## config.mk

```make
export PLATFORM = ihp-sg13g2
export DESIGN_NAME = uart_emitter
export DESIGN_NICKNAME = d
export VERILOG_FILES = /design/src/rtl/uart_emitter.sv
export SDC_FILE = /design/constraint.sdc
export NUM_CORES = 1
export LEC_CHECK = 0
export ABC_AREA = 0
export BUFFER_PORTS_ARGS = -buffer_cell sg13g2_buf_2
export CAP_MARGIN = 20
export CORE_MARGIN = 20
export CORE_UTILIZATION = 40
export DETAILED_ROUTE_END_ITERATION = 10
export GPL_TIMING_DRIVEN = 0
export PLACE_DENSITY = 0.69
export SLEW_MARGIN = 25
export SYNTH_ARGS = -nofsm -noshare
export SYNTH_HDL_FRONTEND = slang
export SYNTH_SLANG_ARGS = --single-unit
export TNS_END_PERCENT = 50
```

## constraint.sdc

```tcl
create_clock -name i_clk -period 1.3 [get_ports i_clk]
set_input_delay 0.195 -clock i_clk [delete_from_list [all_inputs] [get_ports i_clk]]
set_output_delay 0.195 -clock i_clk [all_outputs]
set_load 0.05 [all_outputs]
```

## src/rtl/uart_emitter.sv

```systemverilog
// 8N1 UART transmitter: accepts one byte on a valid/ready handshake and
// serialises it with DIV = clk_freq_hz / baud_rate clock cycles per bit.
module uart_emitter #(
  parameter int unsigned clk_freq_hz = 12000000,
  parameter int unsigned baud_rate   = 115200
) (
  input  logic       i_clk,
  input  logic       i_rstn,
  input  logic [7:0] i_data,
  input  logic       i_valid,
  output logic       o_ready,
  output logic       o_uart_tx
);

  localparam int unsigned DIV   = clk_freq_hz / baud_rate;
  localparam int unsigned CNT_W = (DIV < 2) ? 1 : $clog2(DIV);
  localparam logic [CNT_W-1:0] CNT_LAST = CNT_W'(DIV - 1);

  generate
    if (DIV < 2) begin : g_div_check
      $error("uart_emitter: clk_freq_hz / baud_rate must be at least 2");
    end
  endgenerate

  typedef enum logic [1:0] {
    IDLE  = 2'd0,
    START = 2'd1,
    DATA  = 2'd2,
    STOP  = 2'd3
  } state_t;

  state_t           state, state_n;
  logic [CNT_W-1:0] cnt, cnt_n;
  logic [2:0]       idx, idx_n;
  logic [7:0]       sh, sh_n;
  logic             tx, tx_n;
  logic             wrap;

  assign wrap      = (cnt == CNT_LAST);
  assign o_ready   = (state == IDLE);
  assign o_uart_tx = tx;

  always_ff @(posedge i_clk or negedge i_rstn) begin
    if (!i_rstn) begin
      state <= IDLE;
      cnt   <= '0;
      idx   <= '0;
      sh    <= '0;
      tx    <= 1'b1;
    end else begin
      state <= state_n;
      cnt   <= cnt_n;
      idx   <= idx_n;
      sh    <= sh_n;
      tx    <= tx_n;
    end
  end

  // The line flop is loaded with the value of the bit that begins on this edge,
  // so the start bit appears on the acceptance edge itself.
  always_comb begin
    state_n = state;
    cnt_n   = cnt;
    idx_n   = idx;
    sh_n    = sh;
    tx_n    = tx;
    case (state)
      IDLE: begin
        cnt_n = '0;
        idx_n = '0;
        tx_n  = 1'b1;
        if (i_valid) begin
          state_n = START;
          sh_n    = i_data;
          tx_n    = 1'b0;
        end
      end
      START: begin
        if (wrap) begin
          cnt_n   = '0;
          idx_n   = '0;
          state_n = DATA;
          tx_n    = sh[0];
        end else begin
          cnt_n = cnt + 1'b1;
        end
      end
      DATA: begin
        if (wrap) begin
          cnt_n = '0;
          if (idx == 3'd7) begin
            state_n = STOP;
            tx_n    = 1'b1;
          end else begin
            idx_n = idx + 3'd1;
            sh_n  = {1'b0, sh[7:1]};
            tx_n  = sh[1];
          end
        end else begin
          cnt_n = cnt + 1'b1;
        end
      end
      STOP: begin
        if (wrap) begin
          cnt_n   = '0;
          idx_n   = '0;
          state_n = IDLE;
        end else begin
          cnt_n = cnt + 1'b1;
        end
      end
      default: begin
        state_n = IDLE;
        cnt_n   = '0;
        idx_n   = '0;
        tx_n    = 1'b1;
      end
    endcase
  end

endmodule

```

## ihp-sg13g2_excerpts/config.mk

```make
# Some lines of ihp-sg13g2/config.mk
# The design's config.mk overrides what is set with ?=.
export DONT_USE_CELLS += \
sg13g2_lgcp_1 \
sg13g2_sighold \
sg13g2_slgcp_1 \
sg13g2_dfrbp_2
export CORE_MARGIN ?= 17.5
export PLACE_DENSITY ?= 0.65
export MIN_ROUTING_LAYER    ?= Metal2
export MAX_ROUTING_LAYER    ?= Metal5
```

## ihp-sg13g2_excerpts/tech.lef

```lef
# Some lines of ihp-sg13g2/lef/sg13g2_tech.lef
LAYER Metal2
  TYPE ROUTING ;
  DIRECTION VERTICAL ;
  PITCH 0.48 ;
  WIDTH 0.20 ;
END Metal2
LAYER Metal3
  TYPE ROUTING ;
  DIRECTION HORIZONTAL ;
  PITCH 0.42 ;
  WIDTH 0.20 ;
END Metal3
LAYER Metal4
  TYPE ROUTING ;
  DIRECTION VERTICAL ;
  PITCH 0.48 ;
  WIDTH 0.20 ;
END Metal4
LAYER Metal5
  TYPE ROUTING ;
  DIRECTION HORIZONTAL ;
  PITCH 0.42 ;
  WIDTH 0.20 ;
END Metal5
# Some lines of ihp-sg13g2/lef/sg13g2_stdcell.lef
SITE CoreSite
  CLASS CORE ;
  SIZE 0.48 BY 3.78 ;
END CoreSite
```

## ihp-sg13g2_excerpts/setRC.tcl

```tcl
# Some lines of ihp-sg13g2/setRC.tcl
# kohm/um and pF/um, for estimates until the routed wires are extracted.
set_layer_rc -layer Metal2 -resistance 2.53519E-03 -capacitance 1.69121E-04
set_layer_rc -layer Metal3 -resistance 1.54329E-03 -capacitance 1.82832E-04
set_layer_rc -layer Metal4 -resistance 6.31424E-04 -capacitance 1.66454E-04
set_layer_rc -layer Metal5 -resistance 6.84051E-04 -capacitance 8.57431E-05
set_wire_rc -signal -resistance 2.07259E-03 -capacitance 1.73072E-04
set_wire_rc -clock -resistance 2.48603E-03 -capacitance 1.44812E-04
```

## ihp-sg13g2_excerpts/cells.lib

```liberty
/* Parts of the Liberty data used for synthesis and timing (excerpt, values as in the source).
   Cells: for some kinds of gate, the type with the most instances after synthesis of run 1. It also
   covers part of the worst setup path after layout of run 1. Some of that path's arcs have their
   delay table, in full. Of an arc's conditions, only those that set its delay on the path are kept.
   The other tables are samples, cut to their first index points. Everything else is left out. */
/* ihp-sg13g2/lib/sg13g2_stdcell_typ_1p20V_25C.lib */
library (sg13g2_stdcell_typ_1p20V_25C) {
  delay_model : table_lookup;
  capacitive_load_unit (1,pf);
  leakage_power_unit : "1pW";
  time_unit : "1ns";
  voltage_unit : "1V";
  input_threshold_pct_fall : 50;
  input_threshold_pct_rise : 50;
  nom_temperature : 25;
  nom_voltage : 1.2;
  output_threshold_pct_fall : 50;
  output_threshold_pct_rise : 50;
  slew_lower_threshold_pct_fall : 20;
  slew_lower_threshold_pct_rise : 20;
  slew_upper_threshold_pct_fall : 80;
  slew_upper_threshold_pct_rise : 80;
  operating_conditions (sg13g2_stdcell_typ_1p20V_25C) {
    process : 1;
    temperature : 25;
    voltage : 1.2;
  }
  lu_table_template (TIMING_DELAY_7x7ds1) {
    variable_1 : input_net_transition;
    variable_2 : total_output_net_capacitance;
  }
  power_lut_template (passive_POWER_7x1ds1) {
    variable_1 : input_transition_time;
  }
  cell (sg13g2_a221oi_1) {
    area : 14.5152;
    cell_leakage_power : 157.856;
    pin (Y) {
      direction : "output";
      function : "!((A1*A2)+(B1*B2)+C1)";
      max_capacitance : 0.3;
      timing () {
        related_pin : "B1";
        timing_sense : negative_unate;
        timing_type : combinational;
        when : "(A1 * !A2 * B2 * !C1)";
        cell_rise (TIMING_DELAY_7x7ds1) {
          index_1 ("0.0186, 0.0966, 0.174, 0.3294, 0.6408, 1.263, 2.5074");
          index_2 ("0.001, 0.0234, 0.039, 0.0648, 0.108, 0.18, 0.3");
          values ( \
            "0.0954356, 0.296232, 0.433787, 0.660945, 1.04095, 1.67418, 2.72955", \
            "0.122105, 0.32595, 0.464102, 0.691878, 1.0722, 1.70558, 2.76193", \
            "0.141586, 0.351917, 0.490416, 0.718543, 1.0994, 1.73289, 2.78956", \
            "0.169938, 0.40228, 0.54362, 0.772564, 1.15366, 1.78748, 2.84372", \
            "0.207464, 0.48954, 0.64349, 0.881386, 1.26593, 1.90095, 2.95675", \
            "0.254606, 0.618826, 0.801697, 1.06937, 1.4767, 2.12261, 3.17955", \
            "0.323366, 0.80188, 1.03714, 1.36095, 1.83484, 2.5348, 3.6255" \
          );
        }
      }
    }
    pin (A1) {
      direction : "input";
      capacitance : 0.00296655;
    }
    pin (A2) {
      direction : "input";
      capacitance : 0.00300247;
    }
    pin (B1) {
      direction : "input";
      capacitance : 0.00292453;
    }
    pin (B2) {
      direction : "input";
      capacitance : 0.00302059;
    }
    pin (C1) {
      direction : "input";
      capacitance : 0.0028559;
    }
  }
  cell (sg13g2_buf_2) {
    area : 9.072;
    pin (X) {
      direction : "output";
      function : "A";
      max_capacitance : 0.6;
      timing () {
        related_pin : "A";
        timing_sense : positive_unate;
        timing_type : combinational;
        cell_fall (TIMING_DELAY_7x7ds1) {
          index_1 ("0.0186, 0.0966, 0.174, 0.3294, 0.6408, 1.263, 2.5074");
          index_2 ("0.001, 0.0468, 0.078, 0.1296, 0.216, 0.36, 0.6");
          values ( \
            "0.0610477, 0.122568, 0.157706, 0.215185, 0.311077, 0.470558, 0.736255", \
            "0.0973287, 0.160149, 0.195372, 0.252816, 0.348678, 0.508213, 0.773823", \
            "0.121182, 0.185907, 0.221283, 0.278717, 0.374545, 0.533945, 0.799671", \
            "0.154834, 0.224317, 0.259635, 0.317004, 0.4127, 0.572011, 0.837483", \
            "0.200369, 0.278554, 0.314848, 0.371552, 0.466412, 0.625818, 0.890958", \
            "0.25536, 0.348347, 0.386094, 0.442896, 0.537948, 0.696205, 0.961124", \
            "0.323575, 0.436744, 0.478766, 0.539276, 0.635419, 0.794093, 1.05872" \
          );
        }
      }
    }
    pin (A) {
      direction : "input";
      capacitance : 0.00261926;
    }
  }
  cell (sg13g2_dfrbpq_1) {
    area : 48.9888;
    cell_leakage_power : 510.516;
    pin (Q) {
      direction : "output";
      function : "IQ";
      max_capacitance : 0.3;
      timing () {
        related_pin : "CLK";
        timing_sense : non_unate;
        timing_type : rising_edge;
        cell_rise (TIMING_DELAY_7x7ds1) {
          index_1 ("0.0186, 0.0966, 0.174, 0.3294, 0.6408, 1.263, 2.5074");
          index_2 ("0.001, 0.0234, 0.039, 0.0648, 0.108, 0.18, 0.3");
          values ( \
            "0.156312, 0.221556, 0.264872, 0.336742, 0.456284, 0.655461, 0.98727", \
            "0.193883, 0.259702, 0.303134, 0.374646, 0.494267, 0.693571, 1.02603", \
            "0.219552, 0.28525, 0.328671, 0.400172, 0.519756, 0.718981, 1.05283", \
            "0.258003, 0.323679, 0.367198, 0.438686, 0.558207, 0.75734, 1.0894", \
            "0.313349, 0.378983, 0.422406, 0.494019, 0.613563, 0.812697, 1.14462", \
            "0.389671, 0.455303, 0.498808, 0.570266, 0.689911, 0.889149, 1.22102", \
            "0.492522, 0.55849, 0.601935, 0.673454, 0.793027, 0.992345, 1.32417" \
          );
        }
      }
    }
    pin (CLK) {
      direction : "input";
      capacitance : 0.00276968;
      internal_power () {
        rise_power (passive_POWER_7x1ds1) {
          index_1 ("0.0186, 0.0966");
          values ( \
            "0.0110468, 0.0106605" \
          );
        }
      }
    }
    pin (D) {
      direction : "input";
      capacitance : 0.00141962;
    }
    pin (RESET_B) {
      direction : "input";
      capacitance : 0.00508666;
    }
    ff (IQ,IQN) {
      clear : "RESET_B'";
      clocked_on : "CLK";
      next_state : "D";
    }
  }
  cell (sg13g2_inv_1) {
    area : 5.4432;
    cell_leakage_power : 63.0032;
    pin (Y) {
      direction : "output";
      function : "!(A)";
      max_capacitance : 0.3;
    }
    pin (A) {
      direction : "input";
      capacitance : 0.00286745;
    }
  }
  cell (sg13g2_nand2_1) {
    area : 7.2576;
    cell_leakage_power : 81.2456;
    pin (Y) {
      direction : "output";
      function : "!(A*B)";
      max_capacitance : 0.3;
    }
    pin (A) {
      direction : "input";
      capacitance : 0.00288593;
    }
    pin (B) {
      direction : "input";
      capacitance : 0.00297812;
    }
  }
  cell (sg13g2_nor2_1) {
    area : 7.2576;
    cell_leakage_power : 82.9235;
    pin (Y) {
      direction : "output";
      function : "!(A+B)";
      max_capacitance : 0.3;
    }
    pin (A) {
      direction : "input";
      capacitance : 0.00304068;
    }
    pin (B) {
      direction : "input";
      capacitance : 0.00291906;
    }
  }
}
```

* Use of the excerpt's cells after synthesis of run 1 *
cells by type
  cell type                      number  total area (µm²)
  dfrbpq_1                       21      1028.8
  nor2_1                         16      116.1
  inv_1                          12      65.3
  nand2_1                        9       65.3
  a221oi_1                       7       101.6
  types not in the excerpt (19)  46      506.2
  total                          111     1883.3

* Slew, load and delay along the final worst setup path of run 1 *
With extracted wires. A load is pins plus wire; the timer also models wire resistance, so a delay can differ from the table's value at that load.

launch
  path kind = reg2reg
  clock arrival at the launching flip-flop = 0.1915 ns

arcs
  cell type  pins    transitions  wire delay to the input (ns)  input transition (ns)  fanout  output load (pF)  arc delay (ns)
  dfrbpq_1   CLK->Q  rise->rise   0.0000                        0.0603                 5       0.0221            0.2382
  nand4_1    C->Y    rise->fall   0.0002                        0.0969                 2       0.0074            0.1567
  buf_2      A->X    fall->fall   0.0001                        0.1179                 3       0.0159            0.1245
  nor4_2     D->Y    fall->rise   0.0001                        0.0390                 3       0.0158            0.1584
  a21oi_2    A1->Y   rise->fall   0.0002                        0.1933                 7       0.0299            0.1690
  buf_1      A->X    fall->fall   0.0003                        0.1290                 1       0.0039            0.1014
  a221oi_1   B1->Y   fall->rise   0.0000                        0.0261                 1       0.0029            0.1151

at the end point
  arrival = 1.2556 ns
  required time = 1.3593 ns
  path slack = 0.1037 ns

==> impl_metrics.py, run 1 <==
metrics = {
    "final_layout": {
        "postLayoutCellArea_um2": 2128,
        "regArea_um2": 1032,
        "area_growth_pct": 13.01,
        "final_common_cell": "dfrbpq_1",
        "multiInputGateArea_um2": 771.1,
        "final_cell_mix": "dfrbpq_1, buf_2, inv_1, nor2_1, nand2_1",
        "n_fill_cell": 268,
        "diodes": 0,
        "postLayoutCoreUtil": 0.4859,
        "drive_gt1_frac": 0.1942,
        "nNetsFinal": 149,
    },
    "sta": {
        "slew_headroom": 0.9040,
        "setup_viol": 0,
        "drv_slew": 0,
        "worstMarginPinSlew_ns": 0.2406,
        "fin_crit_ns": 1.196,
        "rsz0062_at_grt": "no",
        "fin_crit_sh": 0.9202,
        "whs_ns": 0.1582,
        "finalSetupTns_ns": 0,
        "fmax_mhz": 835.9,
        "hold_viol_final": 0,
        "drv_fanout": 0,
        "fin_ws_ns": 0.1037,
        "finClkSkew_ns": 0.003581,
    },
    "clock_tree": {
        "cts_sinks": 21,
        "hold_buffers": 0,
        "htree_num_levels": 2,
        "path_clk_slew_ns": 0.06,
        "numCtsBuffers": 5,
        "clockBufferDepth": 2,
        "clk_latency_ns": 0.19,
        "cts_tree": "built",
        "cts_root_buf": "buf_2",
    },
    "logic_synthesis": {
        "synth_fp_nets": 122,
        "synth_cells": 111,
        "yosys_most_used_dff": "dfrbpq_1",
        "synth_area_per_cell_um2": 16.97,
        "syn_area_um2": 1883,
        "yosysUniqueCellTypes": 24,
        "yosys_warnings": 1,
        "ys_ff_latch": 21,
        "yosysSeqAreaShare": 0.5463,
    },
    "floorplanning": {
        "die_h_um": 108.6,
        "initial_core_util": 0.4300,
        "rows": 17,
        "die_w_um": 108.6,
        "core_um2": 4380,
        "dieArea_um2": 11800,
        "tapCellCount": 0,
        "pin_count": 13,
    },
    "drt": {
        "routed_wl_um": 3200,
        "dr.pass1.iters": 4,
        "highest_layer": "Metal4",
        "viasPerCell": 6.201,
        "drc": 0,
        "via_count": 862,
        "dr_wl_metal3_um": 1522,
        "drtAntennaViolNets": 0,
        "wl_metal2_um": 1631,
        "avgRoutedWirePerCell_um": 23.02,
        "dr_wl_metal4_um": 46,
        "drtIter0Drc": 63,
    },
    "worst_hold_path": {
        "min_path_type": "in -> reg",
    },
    "placement": {
        "hpwl_um": 2361,
        "gp_congestion": 0.5021,
        "portBuffers": 12,
        "placed_cell_area_um2": 2021,
        "place_ws_ns": 0.01445,
    },
    "power_and_ir_drop": {
        "ir_worst_vdd_mv": 2.183,
        "clock_power_share": 0.211,
        "p_leak_nw": 148.2,
        "powerDensity_nw_per_um2": 499.0,
        "p_sw_uw": 152.3,
        "pwr-share-seq": 0.769,
        "p_comb_frac": 0.020,
        "p_int_uw": 909.6,
        "netSwitchingFraction": 0.1434,
    },
    "grt": {
        "antenna_found_initial": 0,
        "grt_usage": 0.04100,
        "gr-total-overflow": 0,
        "grt_pass1_wl_um": 5313,
        "grt_max_degree": 9,
        "grt_pass1_vias": 874,
    },
    "status": {
        "status": "completed",
    },
    "setup_path": {
        "start_kind": "flip-flop",
        "worst-path-max-fanout": 7,
        "arrival_ns": 1.26,
        "endpoint_kind": "flip-flop",
        "critPathKind": "reg -> reg",
        "required_ns": 1.36,
    },
    "job": {
        "cap_violations": 0,
    },
}
cell type report:
type / instances / share of cell area
Timing Repair Buffer: 20 / 0.08269
Sequential cell: 21 / 0.4851
Buffer: 2 / 0.01023
Inverter: 12 / 0.03069
Multi-Input combinational cell: 76 / 0.3623
Clock buffer: 5 / 0.02131
Clock inverter: 3 / 0.007673
sequential cells by signal (all words and copies together) (netlist names):
| name | cells |
|---|---|
| sh | 8 |
| cnt | 7 |
| o_uart_tx | 1 |
| state | 2 |
| idx | 3 |
path summary, 6_finish.rpt:
path,from,endpoint,slack (ns),cells past startpoint
max,cnt[1]$_DFF_PN0_,sh[0]$_DFFE_PN0P_,0.10,6
min,i_data[7],sh[7]$_DFFE_PN0P_,0.16,3
max reg2reg,cnt[1]$_DFF_PN0_,sh[0]$_DFFE_PN0P_,0.10,6
min reg2reg,cnt[0]$_DFF_PN0_,cnt[0]$_DFF_PN0_,0.30,1
max in group asynchronous,i_rstn,cnt[4]$_DFF_PN0_,0.62,3
min in group asynchronous,i_rstn,sh[6]$_DFFE_PN0P_,0.38,2
cells by family (layout without fill, tap and decap cells):
| family | after synthesis | count (layout) | share of synthesized area |
|---|---|---|---|
| AO/OA/AOI/OAI | 21 | 21 | 0.1272 |
| XOR/XNOR | 6 | 6 | 0.04624 |
| buffers and inverters | 14 | 42 | 0.04624 |
| flip-flops | 21 | 21 | 0.5463 |
| multiplexers | 1 | 1 | 0.009634 |
| AND/OR/NAND/NOR | 48 | 48 | 0.2245 |
layer usage:
layer	up-vias	track usage
Metal5	-	0
Metal4	0	0
Metal3	10	0.06422
Metal2	402	0.1050
Metal1	450	-
critical path: stages (launching register included):
cell      delay [ns]
dfrbpq_1        0.24
nand4_1         0.16
buf_2           0.12
nor4_2          0.16
a21oi_2         0.17
buf_1           0.10
a221oi_1        0.12
what timing repair did:
item | 4_1_cts | 5_1_grt
resized for setup | 2 | 3
endpoints found under the setup margin | 4 | 11
pin swaps | 1 | 4
setup buffers | 0 | 4
per-stage QoR:
stage / cells / total power [mW]
finish: 139 / 1.062
global route: 139 / 1.093
CTS: 135 / 1.070
detailed placement: 127 / 0.8501
global placement: 123 / 0.8474
floorplan: 111 / 0.8302
synth_stat cells, types with 2 or more instances:
library cell	count	area, um2
xnor2_1	3	43.55
nor3_1	6	54.43
and2_1	5	45.36
nand2_1	9	65.32
a221oi_1	7	101.6
nand2b_1	4	36.29
a21oi_1	4	36.29
dfrbpq_1	21	1029
nand3_1	2	18.14
nor2_1	16	116.1
inv_1	12	65.32
xor2_1	3	43.55
nand4_1	2	21.77
o21ai_1	7	63.50
power groups by stage:
| stage | combinational [mW] | clock, mW | sequential, mW |
|---|---|---|---|
| floorplan | 0.000877 | 0 | 0.829 |
| global placement | 0.0187 | 0 | 0.829 |
| CTS | 0.0215 | 0.234 | 0.814 |
| global route | 0.0232 | 0.256 | 0.814 |
| finish | 0.0212 | 0.225 | 0.816 |
| detailed placement | 0.0214 | 0 | 0.829 |
No activity file was read; power rests on OpenSTA's default activity.
==> inputs of run 2 (changes only) <==
- REMOVE_ABC_BUFFERS: default -> 1
==> run 2 against run 1 <==
Net effect:
- flip-flop and latch count unchanged
- routed wire length down 4.5%
- clock power about the same
- cell count shrank 2.2%
- largest cell class unchanged
- die area stayed put
- hold slack worse by 0.0032 ns
- sequential share of layout area increased by 0.80 points
- sequential power hardly changed
- total power is 0.12% lower
- maximum frequency is 4.6% higher
==> impl_metrics.py, run 2 (synthesis results as in run 1) <==
metrics = {
    "setup_path": {
        "crit_start": "cnt[1]$_DFF_PN0_",
        "r2r-end": "sh[5]$_DFFE_PN0P_",
        "ff2ff_setup_slack_ns": 0.16,
        "reg2reg_depth": 4,
        "r2r-start": "cnt[1]$_DFF_PN0_",
        "start_kind": "flip-flop",
        "endpoint_kind": "flip-flop",
        "arrival_ns": 1.21,
        "critPathKind": "reg -> reg",
        "worstSetupEndpoint": "sh[5]$_DFFE_PN0P_",
        "worst-path-max-fanout": 8,
        "required_ns": 1.37,
    },
    "clock_tree": {
        "cts_tree": "built",
        "htree_num_levels": 2,
        "cts_sinks": 21,
        "numCtsBuffers": 5,
        "clk_latency_ns": 0.20,
        "cts_root_buf": "buf_2",
        "clockBufferDepth": 2,
        "path_clk_slew_ns": 0.06,
    },
    "power_and_ir_drop": {
        "powerDensity_nw_per_um2": 508.4,
        "ir_worst_vdd_mv": 3.119,
        "p_leak_nw": 148.8,
        "power_mw": 1.061,
    },
    "drt": {
        "dr_wl_metal3_um": 1461,
        "drtAntennaViolNets": 0,
        "via_count": 839,
        "avgRoutedWirePerCell_um": 22.48,
        "highest_layer": "Metal4",
        "dr.pass1.iters": 4,
        "routed_wl_um": 3057,
        "viasPerCell": 6.169,
        "wl_metal2_um": 1569,
        "drc": 0,
        "dr_wl_metal4_um": 26,
        "drtIter0Drc": 54,
    },
    "final_layout": {
        "nNetsFinal": 146,
        "largest_register_ffs": 8,
        "drive_gt1_frac": 0.1691,
        "area_growth_pct": 10.79,
        "largest_register": "sh",
        "largestRegisters": "sh: 8 flops, cnt: 7 flops, idx: 3 flops",
        "final_common_cell": "dfrbpq_1",
        "diodes": 0,
        "final_cell_mix": "dfrbpq_1, buf_2, nor2_1, inv_1, nand2_1",
    },
    "floorplanning": {
        "tapCellCount": 0,
        "rows": 17,
        "die_w_um": 108.6,
        "initial_core_util": 0.4300,
        "pin_count": 13,
        "core_um2": 4380,
        "die_h_um": 108.6,
        "dieArea_um2": 11800,
    },
    "placement": {
        "hpwl_um": 2291,
        "portBuffers": 12,
        "gp_congestion": 0.5175,
    },
    "sta": {
        "drv_slew": 0,
        "fin_crit_ns": 1.144,
        "hold_viol_final": 0,
        "rsz0062_at_grt": "no",
        "worstMarginPinSlew_ns": 0.2492,
        "whs_ns": 0.1550,
        "drv_fanout": 0,
        "fin_crit_sh": 0.8799,
        "finalSetupTns_ns": 0,
        "finClkSkew_ns": 0.007602,
        "setup_viol": 0,
        "slew_headroom": 0.9006,
        "fmax_mhz": 874.2,
    },
    "grt": {
        "grt_pass1_wl_um": 5119,
        "grt_pass1_vias": 865,
        "grt_usage": 0.03893,
        "gr-total-overflow": 0,
        "grt_max_degree": 9,
        "antenna_found_initial": 0,
    },
    "job": {
        "cap_violations": 0,
    },
    "status": {
        "status": "completed",
    },
    "worst_hold_path": {
        "min_path_type": "in -> reg",
    },
}
[run 2: cell type report]
type                       instances  area, um2
clock buffer                       5      45.36
clock inverter                     3      16.33
fill                             279       2293
inverter                          12      65.32
multi-input combinational         76      767.5
sequential                        21       1029
timing repair buffer              19      163.3
[run 2: repair_timing]
item / in CTS / in global routing
endpoints found under the setup margin: 7 / 8
hold buffers: 0 / 0
setup buffers: 2 / 0
resized for setup: 0 / 2
pin swaps: 1 / 0
[run 2: worst min path at each step]
stage	startpoint	end	slack, ns	cells after the start
2_1_floorplan	sh[7]$_DFFE_PN0P_	sh[7]$_DFFE_PN0P_	0.27	2
3_3_place_gp	idx[1]$_DFFE_PN0P_	idx[1]$_DFFE_PN0P_	0.28	2
3_5_place_dp	sh[7]$_DFFE_PN0P_	sh[7]$_DFFE_PN0P_	0.29	2
4_1_cts	i_data[7]	sh[7]$_DFFE_PN0P_	0.15	3
5_1_grt	i_data[7]	sh[7]$_DFFE_PN0P_	0.14	3
6_report	i_data[7]	sh[7]$_DFFE_PN0P_	0.16	3
[run 2: critical path: stages, from the launching register on]
cell and delay, ns:
dfrbpq_1 0.24, nand4_1 0.20, nor4_2 0.23, and2_1 0.23
a221oi_1 0.12
[run 2: power breakdown]
group	total (mW)	switching, mW	internal, mW
clock	0.225	0.141	0.0837
sequential	0.815	0	0.815
combinational	0.0211	0.0115	0.00951
total	1.06	0.153	0.908
[run 2: metal layers]
| metal | vias to the layer above | track usage |
|---|---|---|
| Metal1 | 443 | - |
| Metal5 | - | 0 |
| Metal3 | 10 | 0.06183 |
| Metal2 | 386 | 0.09855 |
| Metal4 | 0 | 0 |
[run 2: through the flow]
step                        util  instances  worst slack [ns]  cell area, um2
after detailed placement  0.4582        126          -0.01093            2007
after global placement    0.4499        121         -0.009564            1970
after global routing      0.4764        136           0.02083            2087
after CTS                 0.4756        136           0.05007            2083
final                     0.4764        136            0.1561            2087
after floorplan                -        109          -0.08499            1862
==> inputs of run 3 (changes only) <==
- CORE_UTILIZATION: 40 -> 35
- PLACE_DENSITY: 0.69 -> 0.62
==> run 3 against run 2 <==
Net effect:
- routed wire length down 5.6%
- register-to-register slack hardly changed
- maximum frequency decreased by 0.24%
- via count shrank 2.1%
- combinational power fell by 2%
- sequential share of layout area shrank 0.42 points
- critical path depth is 2 higher
- first-iteration DRC count is 50% lower
- non-clock buffer count shrank 1
- cell count is 0.74% lower
- count of clock-buffer cells in the layout unchanged
- largest cell class unchanged
- largest power group unchanged
- highest routed layer unchanged
==> impl_metrics.py, run 3 (synthesis results as in run 1) <==
metrics = {
    "status": {
        "status": "completed",
    },
    "clock_tree": {
        "cts_tree": "built",
        "path_clk_slew_ns": 0.04,
        "numCtsBuffers": 5,
        "htree_num_levels": 2,
        "cts_sinks": 21,
        "cts_root_buf": "buf_4",
        "clockBufferDepth": 2,
        "clk_latency_ns": 0.19,
        "hold_buffers": 0,
    },
    "sta": {
        "slew_headroom": 0.9062,
        "fmax_mhz": 872.1,
        "finalSetupTns_ns": 0,
        "hold_viol_final": 0,
        "fin_crit_sh": 0.8820,
        "fin_crit_ns": 1.147,
        "worstMarginPinSlew_ns": 0.2351,
        "rsz0062_at_grt": "no",
        "drv_fanout": 0,
        "setup_viol": 0,
        "drv_slew": 0,
        "finClkSkew_ns": 0.001957,
    },
    "job": {
        "cap_violations": 0,
    },
    "final_layout": {
        "postLayoutCoreUtil": 0.4240,
        "drive_gt1_frac": 0.1630,
        "final_common_cell": "dfrbpq_1",
        "nNetsFinal": 145,
        "largestRegisters": "sh: 8 flops, cnt: 7 flops, idx: 3 flops",
        "diodes": 0,
        "final_cell_mix": "dfrbpq_1, nor2_1, inv_1, buf_2, nand2_1",
        "largest_register": "sh",
        "largest_register_ffs": 8,
        "area_growth_pct": 11.75,
    },
    "worst_hold_path": {
        "min_path_type": "in -> reg",
    },
    "power_and_ir_drop": {
        "ir_worst_vdd_mv": 3.211,
        "powerDensity_nw_per_um2": 536.3,
        "p_leak_nw": 187.3,
        "power_mw": 1.129,
    },
    "floorplanning": {
        "core_um2": 4964,
        "die_h_um": 113.4,
        "dieArea_um2": 12850,
        "pin_count": 13,
        "die_w_um": 113.4,
        "initial_core_util": 0.3794,
        "tapCellCount": 0,
        "rows": 18,
    },
    "placement": {
        "hpwl_um": 2236,
        "gp_congestion": 0.5143,
        "portBuffers": 12,
    },
    "setup_path": {
        "arrival_ns": 1.20,
        "required_ns": 1.35,
        "critPathKind": "reg -> reg",
        "start_kind": "flip-flop",
        "worst-path-max-fanout": 8,
        "endpoint_kind": "flip-flop",
    },
    "drt": {
        "routed_wl_um": 2886,
        "wl_metal2_um": 1443,
        "drc": 0,
        "dr_wl_metal3_um": 1433,
        "viasPerCell": 6.081,
        "avgRoutedWirePerCell_um": 21.38,
        "drtAntennaViolNets": 0,
        "drtIter0Drc": 27,
        "dr.pass1.iters": 4,
        "dr_wl_metal4_um": 8,
        "via_count": 821,
    },
    "grt": {
        "grt_usage": 0.03697,
        "gr-total-overflow": 0,
        "grt_max_degree": 9,
        "grt_pass1_vias": 879,
        "grt_pass1_wl_um": 5097,
        "antenna_found_initial": 0,
    },
}
run 3: per-stage QoR:
step           cell area (um2)  instances  hold slack (ns)  setup slack (ns)
5_1_grt                   2105        135           0.1720           0.02627
6_report                  2105        135           0.1635            0.1534
2_1_floorplan             1862        109           0.2721          -0.08499
3_5_place_dp              2007        126           0.2861          -0.01634
4_1_cts                   2103        135           0.1595           0.07543
3_3_place_gp              1970        121           0.2841          -0.03988
run 3: report_power, final:
| group | switching (mW) | internal, mW | total (mW) |
|---|---|---|---|
| sequential | 0 | 0.820 | 0.820 |
| combinational | 0.0111 | 0.00950 | 0.0206 |
| clock | 0.140 | 0.148 | 0.289 |
| total | 0.151 | 0.977 | 1.13 |
run 3: cell type report:
class / count / area, um2
flip-flops and latches: 21 / 1029
clock inverters: 3 / 16.33
repair buffers: 18 / 154.2
multi-input cells: 76 / 767.5
inverters: 12 / 65.32
clock buffers: 5 / 72.58
fillers: 309 / 2859
run 3: worst paths after layout:
kind                                            from            endpoint  slack (ns)  depth (start not counted)
min in group asynchronous                     i_rstn   sh[5]$_DFFE_PN0P_        0.36                          2
worst max register to register  state[0]$_DFFE_PN0P_   sh[2]$_DFFE_PN0P_        0.15                          6
worst min-delay path                       i_data[7]   sh[7]$_DFFE_PN0P_        0.16                          3
max in group asynchronous                     i_rstn    cnt[4]$_DFF_PN0_        0.64                          3
worst min register to register    idx[1]$_DFFE_PN0P_  idx[1]$_DFFE_PN0P_        0.30                          2
worst max-delay path            state[0]$_DFFE_PN0P_   sh[2]$_DFFE_PN0P_        0.15                          6
run 3: repair_timing:
| action | in CTS | in global routing |
|---|---|---|
| pin swaps | 1 | 0 |
| setup buffers | 1 | 0 |
| resized for setup | 0 | 1 |
| setup endpoints to repair | 7 | 7 |
run 3: worst max-delay path, stage by stage (launching register included):
cell and delay (ns):
dfrbpq_1 0.23, nor2_1 0.08, buf_1 0.15, buf_2 0.16, and2_1 0.14, a21oi_2 0.08
a221oi_1 0.15
run 3: layer usage:
layer / up-vias / GRT usage / share of wire
Metal2: 370 / 0.08674 / 0.50
Metal1: 445 / - / -
Metal3: 6 / 0.06382 / 0.50
Metal4: 0 / 0 / 0.0028
Metal5: - / 0 / 0
